### config.mk
export PLATFORM = asap7
export DESIGN_NAME = chip_io_bridge
export DESIGN_NICKNAME = d
export VERILOG_FILES = /design/src/rtl/chip_io_bridge.sv
export SDC_FILE = /design/constraint.sdc
export NUM_CORES = 1
export LEC_CHECK = 0
export BUFFER_PORTS_ARGS = -buffer_cell BUFx2_ASAP7_75t_R
export CAP_MARGIN = 20
export CORE_MARGIN = 1.5
export CORE_UTILIZATION = 50
export CORNER = BC
export CTS_CLUSTER_DIAMETER = 5
export DETAILED_ROUTE_END_ITERATION = 8
export PLACE_DENSITY = 0.77
export SYNTH_ARGS = -nofsm -noshare
export SYNTH_HDL_FRONTEND = slang
export SYNTH_SLANG_ARGS = --single-unit
### constraint.sdc
# times in ps, capacitances in fF
create_clock -name clk -period 150 [get_ports clk]
set_clock_uncertainty 20 [all_clocks]
set_input_delay 7.5 -clock clk [delete_from_list [all_inputs] [get_ports clk]]
set_output_delay 7.5 -clock clk [all_outputs]
set_load 1 [all_outputs]
### src/rtl/chip_io_bridge.sv
// rtl/chip_io_bridge.sv - pad-level bridge between narrow chip pins and wide request/response channels (optional RX timeout: CHIP_IO_BRIDGE_TIMEOUT_EN)
module chip_io_bridge #(
  parameter int PAD_W       = 12,
  parameter int REQ_W       = 40,
  parameter int RSP_W       = 32,
  parameter int TIMEOUT_CYC = 255
) (
  input  logic             clk,
  input  logic             reset_n,
  input  logic [PAD_W-1:0] in_bits,
  output logic [PAD_W-1:0] out_bits,
  output logic             req_valid,
  input  logic             req_ready,
  output logic [REQ_W-1:0] req_data,
  input  logic             rsp_valid,
  output logic             rsp_ready,
  input  logic [RSP_W-1:0] rsp_data,
  output logic             rx_timeout
);

  localparam int DW        = PAD_W - 2;
  localparam int REQ_BEATS = (REQ_W + DW - 1) / DW;
  localparam int RSP_BEATS = (RSP_W + DW - 1) / DW;
  localparam int RX_CW     = (REQ_BEATS > 1) ? $clog2(REQ_BEATS) : 1;
  localparam int TX_CW     = (RSP_BEATS > 1) ? $clog2(RSP_BEATS) : 1;
  localparam int RXW       = REQ_BEATS * DW;
  localparam int TXW       = RSP_BEATS * DW;

  localparam logic [RX_CW-1:0] RX_LAST = RX_CW'(REQ_BEATS - 1);
  localparam logic [TX_CW-1:0] TX_LAST = TX_CW'(RSP_BEATS - 1);

  typedef enum logic {RX_COLLECT, RX_HOLD} rx_state_t;
  typedef enum logic {TX_IDLE, TX_SEND} tx_state_t;

  // Pad input fields
  logic          in_valid;
  logic          out_ready;
  logic [DW-1:0] in_data;

  assign in_valid  = in_bits[PAD_W-1];
  assign out_ready = in_bits[PAD_W-2];
  assign in_data   = in_bits[DW-1:0];

  // RX state
  rx_state_t        rx_state_q, rx_state_d;
  logic [RX_CW-1:0] beat_cnt_q, beat_cnt_d;
  logic [RXW-1:0]   asm_q, asm_d;
  logic             req_valid_q, req_valid_d;
  logic             in_ack_q, in_ack_d;
  logic             rx_timeout_q, rx_timeout_d;
  logic             in_fire;

  // TX state
  tx_state_t        tx_state_q, tx_state_d;
  logic [TX_CW-1:0] tx_cnt_q, tx_cnt_d;
  logic [TXW-1:0]   tx_sh_q, tx_sh_d;

  assign in_fire = in_valid & in_ack_q;

`ifdef CHIP_IO_BRIDGE_TIMEOUT_EN
  localparam int TO_W = (TIMEOUT_CYC > 1) ? $clog2(TIMEOUT_CYC + 1) : 1;
  localparam logic [TO_W-1:0] TO_LAST = TO_W'(TIMEOUT_CYC - 1);
  logic [TO_W-1:0] idle_cnt_q, idle_cnt_d;
`endif

  // RX next state: assemble beats into the request register, then hold it until accepted
  always_comb begin
    rx_state_d   = rx_state_q;
    beat_cnt_d   = beat_cnt_q;
    asm_d        = asm_q;
    req_valid_d  = req_valid_q;
    in_ack_d     = in_ack_q;
    rx_timeout_d = 1'b0;
`ifdef CHIP_IO_BRIDGE_TIMEOUT_EN
    idle_cnt_d   = '0;
`endif
    case (rx_state_q)
      RX_COLLECT: begin
        in_ack_d    = 1'b1;
        req_valid_d = 1'b0;
        if (in_fire) begin
          for (int i = 0; i < REQ_BEATS; i++) begin
            if (beat_cnt_q == RX_CW'(i)) asm_d[i*DW +: DW] = in_data;
          end
          if (beat_cnt_q == RX_LAST) begin
            rx_state_d  = RX_HOLD;
            beat_cnt_d  = '0;
            req_valid_d = 1'b1;
            in_ack_d    = 1'b0;
          end else begin
            beat_cnt_d = beat_cnt_q + 1'b1;
          end
        end
`ifdef CHIP_IO_BRIDGE_TIMEOUT_EN
        else if (beat_cnt_q != '0) begin
          if (idle_cnt_q == TO_LAST) begin
            beat_cnt_d   = '0;
            asm_d        = '0;
            rx_timeout_d = 1'b1;
          end else begin
            idle_cnt_d = idle_cnt_q + 1'b1;
          end
        end
`endif
      end
      RX_HOLD: begin
        if (req_ready) begin
          rx_state_d  = RX_COLLECT;
          req_valid_d = 1'b0;
          in_ack_d    = 1'b1;
        end
      end
      default: rx_state_d = RX_COLLECT;
    endcase
  end

  // RX registers
  always_ff @(posedge clk or negedge reset_n) begin
    if (!reset_n) begin
      rx_state_q   <= RX_COLLECT;
      beat_cnt_q   <= '0;
      asm_q        <= '0;
      req_valid_q  <= 1'b0;
      in_ack_q     <= 1'b0;
      rx_timeout_q <= 1'b0;
    end else begin
      rx_state_q   <= rx_state_d;
      beat_cnt_q   <= beat_cnt_d;
      asm_q        <= asm_d;
      req_valid_q  <= req_valid_d;
      in_ack_q     <= in_ack_d;
      rx_timeout_q <= rx_timeout_d;
    end
  end

`ifdef CHIP_IO_BRIDGE_TIMEOUT_EN
  // Idle counter for a partially assembled request
  always_ff @(posedge clk or negedge reset_n) begin
    if (!reset_n) idle_cnt_q <= '0;
    else          idle_cnt_q <= idle_cnt_d;
  end
  assign rx_timeout = rx_timeout_q;
`else
  assign rx_timeout = 1'b0;
`endif

  // TX next state: capture a response, then shift it out one field per pad transfer
  always_comb begin
    tx_state_d = tx_state_q;
    tx_cnt_d   = tx_cnt_q;
    tx_sh_d    = tx_sh_q;
    case (tx_state_q)
      TX_IDLE: begin
        if (rsp_valid) begin
          tx_sh_d    = TXW'(rsp_data);
          tx_cnt_d   = '0;
          tx_state_d = TX_SEND;
        end
      end
      TX_SEND: begin
        if (out_ready) begin
          tx_sh_d = tx_sh_q >> DW;
          if (tx_cnt_q == TX_LAST) begin
            tx_cnt_d   = '0;
            tx_state_d = TX_IDLE;
          end else begin
            tx_cnt_d = tx_cnt_q + 1'b1;
          end
        end
      end
      default: tx_state_d = TX_IDLE;
    endcase
  end

  // TX registers
  always_ff @(posedge clk or negedge reset_n) begin
    if (!reset_n) begin
      tx_state_q <= TX_IDLE;
      tx_cnt_q   <= '0;
      tx_sh_q    <= '0;
    end else begin
      tx_state_q <= tx_state_d;
      tx_cnt_q   <= tx_cnt_d;
      tx_sh_q    <= tx_sh_d;
    end
  end

  // Outputs decode registered state only; the shift register is zero once drained
  assign out_bits  = {tx_state_q == TX_SEND, in_ack_q, tx_sh_q[DW-1:0]};
  assign rsp_ready = (tx_state_q == TX_IDLE);
  assign req_valid = req_valid_q;
  assign req_data  = asm_q[REQ_W-1:0];

endmodule

After elaboration in Yosys (flattened, before gate mapping). Cells that the tools add are included.

Register bits: 88. Latch bits: 0. RAM bits: 0. Bits in read-only memories: 0. Memories: 0.

$add $sub $neg: 2. Multiply operators: 0. Div/mod/pow operators: 0. Order comparisons: 0. Equality and inequality tests: 7. Shift operators: 0. Muxes and demuxes: 22. Bitwise logic cells: 3. Reduce and logical (&&, ||, !) cells: 7.

Operators with widths (number): $mux W40 (2); $pmux W40 S2 (1); $reduce_and A3 Y1 (4); $mux W1 (10); $mux W2 (4); $pmux W1 S2 (4); $eq A2 B2 Y1 const B (3); $ne A2 B2 Y1 const B (3); $add A2 B1 Y2 const B (2); $pmux W2 S2 (1); $reduce_and A2 Y1 (2); $eq A2 B1 Y1 const B (1); $logic_not A2 Y1 (1); $not A1 Y1 (2); $and A1 B1 Y1 (1).

Logic depth before layout (Yosys ltp).
Depth in word-level cells: 4. Mapped depth: 5. Mapped depth without buffers: 3.

Least setup slack after synthesis. OpenSTA, ideal clock, no wires.

Path type: reg-to-reg. Start point: reg rx_state_q. End point: reg asm_q[0], in the netlist req_data[0]. Setup time: 14.6 ps. Data arrival time: 133.1 ps. Required time: 115.4 ps. Setup slack: -17.7 ps. Cell stages (with the launch flop): 5. Buffers on the path: 1. Period minus slack after synthesis: 167.7 ps. Cells stage by stage: DFFASRHQNx1 AND2x4 BUFx3 AND5x1 AO21x2.

Cells in the longest elaborated chain, start to end: 2.

RTL lines: from (decl) (line 45) `rx_state_t rx_state_q, rx_state_d;`; from (signal assigned) (line 127) `rx_state_q <= rx_state_d;`; $not A1 Y1 (no source line); $reduce_and A3 Y1 (no source line); to (signal assigned) (line 129) `asm_q <= asm_d;`; to (decl) (line 47) `logic [RXW-1:0] asm_q, asm_d;`.

No other way between the ends. A chain may end at the register's enable or synchronous reset.

Worst setup path in the final report.
Start point: reg tx_state_q. End point: reg tx_sh_q[1].

Cells in the longest elaborated chain, start to end: 3.

RTL lines: from (decl) (line 54) `tx_state_t tx_state_q, tx_state_d;`; from (signal assigned) (line 182) `tx_state_q <= tx_state_d;`; $not A1 Y1; $ne A2 B2 Y1 (no source line); $reduce_and A2 Y1 (no source line); to (signal assigned) (line 184) `tx_sh_q <= tx_sh_d;`; to (decl) (line 56) `logic [TXW-1:0] tx_sh_q, tx_sh_d;`.

Several ways; a longest one is shown, not always the timed one.

==> summary.md <==
| Metric | Value |
|---|---|
| Port bufs | about 100 |
| Sequential fraction of the synthesis area | 0.5113 |
| Drt wl/cell | approximately 2.2 um |
| Commonest non-fill, non-tap cell in the layout | BUFx2 |
| Clock Latency Late Sink | 47 ps |
| Worst-path cell chain | BUFx3 > NAND2x2 > OAI21x1 > BUFx6f > AOI21x1 |
| Crit Path Class | reg2reg |
| Grt ovf | 0 |
| Worst hold path type | in2reg |
| Final setup viols | 81 |
| Area growth from synthesis to layout | 57.60% |
| CTS tree | done |
| Cells after Synth | around 410 |
| Overall power | 5.031 mW |
| Maximum vdd ir drop | approximately 25 mV |
| Tightest Pin Transition | 63.57 ps |
| H-tree Lvls | 3 |
| Post-DP HPWL | around 1000 um |
| Final min period | between 150 and 200 ps |
| CP max FO | 8 |
| Worst EP arrival | 193 ps |
| Vias in the first global route | between 5000 and 6000 |
| CORE AREA | between 100 and 150 um2 |
| Die H | ~14 um |
| GPL Wtd Cong | 0.5308 |
| Synth async-reset ratio | 1.000 |
| NumNets Final | 837 |
| Largest net degree at the start of global routing | 39 |
| IO Pins | ~100 |
| DRC | 0 |
| CTS Buffer Depth | 2 |
| Most frequent cells in the layout | BUFx2 (272), DFFASRHQNx1 (80), TIEHIx1 (80), INVx1 (67), OA21x2 (47) |
| TNS Setup | -1832 ps |
| Chip width | roughly 14 um |
| Yosys reg bits | 80 |
| Fin crit share | 1.197 |
| Lkg Pwr | roughly 49 nW |
| Worst setup EP type | flop |
| Slew Viols, Final | 0 |
| Top FF cell, synth | DFFASRHQNx1 |
| Vias | roughly 6000 |
| YS warnings | 1 |
| Pre-antenna DRT Iters | 4 |
| Synthesized area | 59.31 um2 |
| CTS sink cnt | 80 |
| Fin. Hold Viols | 0 |
| Setup WS post-layout | -29.58 ps |
| GRT Util Overall | 0.1060 |
| Worst-path clk slew | approximately 19 ps |
| Die ar. | just under 200 um2 |
| RSZ-0062 raised after global routing | yes |
| P per Cell Area | 53820 mW/mm2 |
| DR iter-0 viols | 212 |
| Placed instance area | 72.52 um2 |
| Syn_area_per_cell | between 0.1 and 0.15 um2 |
| CTS buffer count | 9 |
| Yosys top cell by area | DFFASRHQNx1 |
| Max Cap Viol | 0 |
| Yosys cell types | 29 |
| Startpoint types | flop |
| # rows | 39 |
| Via/cell ratio | just under 7 |
| Root Driver | BUFx4 |
| Fmax | 5.568 GHz |
| Top cells by area, synth | DFFASRHQNx1 (51%), OA21x2 (7.9%), INVx1 (5.1%) |
| Slew headroom | 0.8013 |
| Global-route wire length before repair | roughly 2700 um |
| DRT antenna net count | 0 |
| # diodes | 0 |
| CP required | ~160 ps |
| Design Area, Final | about 93 um2 |
| Top cell type's share of synthesized area | 0.5113 |
| WL final | roughly 1900 um |
| Initial Utilization | 0.5189 |
| Share of layout cells above drive strength 1 | 0.5793 |
| Failing checks | setup timing |
| CP max stage delay | ~46 ps |
| Slowest CP cell | DFFASRHQNx1 |
| Run status | complete, but fails checks |
-- where the power goes --
| part | internal (mW) | switching (mW) | total, mW |
|---|---|---|---|
| clock network | 0.250 | 0.281 | 0.531 |
| logic | 1.60 | 1.36 | 2.95 |
| registers | 1.35 | 0.199 | 1.54 |
| total | 3.19 | 1.84 | 5.03 |
-- critical path: cells and delay by family, from the launching register on --
family / cells / cell delay, ps
AOI/OAI and AO/OA: 2 / 31
DFF: 1 / 46
buffers and inverters: 2 / 43
and+or+nand+nor: 1 / 19
-- final timing paths --
check	start	to	slack [ps]	cells after the start
hold reg to reg	tx_sh_q[26]	tx_sh_q[26]	28	2
setup reg to reg	tx_state_q	tx_sh_q[1]	-30	5
setup / recovery	tx_state_q	tx_sh_q[1]	-30	5
hold / removal	rsp_data[3]	tx_sh_q[3]	1	7
min in group asynchronous	reset_n	tx_sh_q[30]	12	7
max in group asynchronous	reset_n	req_data[7]	70	7
-- stage by stage --
stage                     hold slack, ps  worst slack, ps  instances  utilization
after floorplan                   -29.40           -17.05        485            -
after detailed placement          -7.637           -18.68        653       0.6345
after global routing              0.8179           -31.69        872       0.8178
after global placement            -7.564           -16.39        653       0.6345
final                              1.356           -29.58        872       0.8178
after CTS                         -13.63           -21.37        828       0.7785
-- synth_stat cells (all sizes together) (2+ instances only) --
master,n
AND3,2
BUF,49
AO21,20
AND4,11
OR4,12
OAI21,3
NAND2,24
AOI21,23
OA211,22
AO32,11
INV,71
NOR2,3
OR3,2
OA33,2
OA21,46
AND5,10
DFFASRHQN,80
OR5,10
-- kinds of logic after synthesis --
logic type                after synthesis  share of synthesized area
AOI/OAI and AO/OA                     127                     0.2321
buffers and inverters                 120                     0.1219
DFF                                    80                     0.5113
and+or+nand+nor                        76                     0.1305
other                                   2                   0.001475
xor gates and xnor gates                1                   0.002704
-- cell type report --
cell class                 instances  area, um2
clock buffer                      14      1.545
inverter                          71      3.193
tie                               81      3.543
sequential                        80      30.33
multi-input combinational        208      24.26
fill                             387      20.82
tap                               78      2.274
clock inverter                     2     0.1458
timing repair buffer             338      28.18
-- flip-flops by register name (all words and copies together), names as in the netlist --
name	cells
beat_cnt_q	2
in_ack_q	1
req_data	40
req_valid	1
rx_state_q	1
tx_cnt_q	2
tx_sh_q	32
tx_state_q	1
-- metal layers --
metal,routed length (um),global-route usage,part of all wire,vias up
M6,0,0,0,0
M5,108,0.04590,0.057,0
M3,987,0.2189,0.52,630
M7,0,0,0,-
M4,264,0.03069,0.14,117
M2,540,0.2240,0.28,3122
M1,-,-,-,2079
-- repair_timing --
| item | 4_1_cts | 5_1_grt |
|---|---|---|
| setup buffers | 15 | 7 |
| hold endpoints to repair | 160 | 19 |
| hold buffers | 139 | 32 |
| gates resized for setup | 38 | 23 |
| gates cloned | 5 | 6 |
| endpoints found under the setup margin | 82 | 82 |
| pin swaps | 13 | 8 |
No activity file was read; power rests on OpenSTA's default activity.
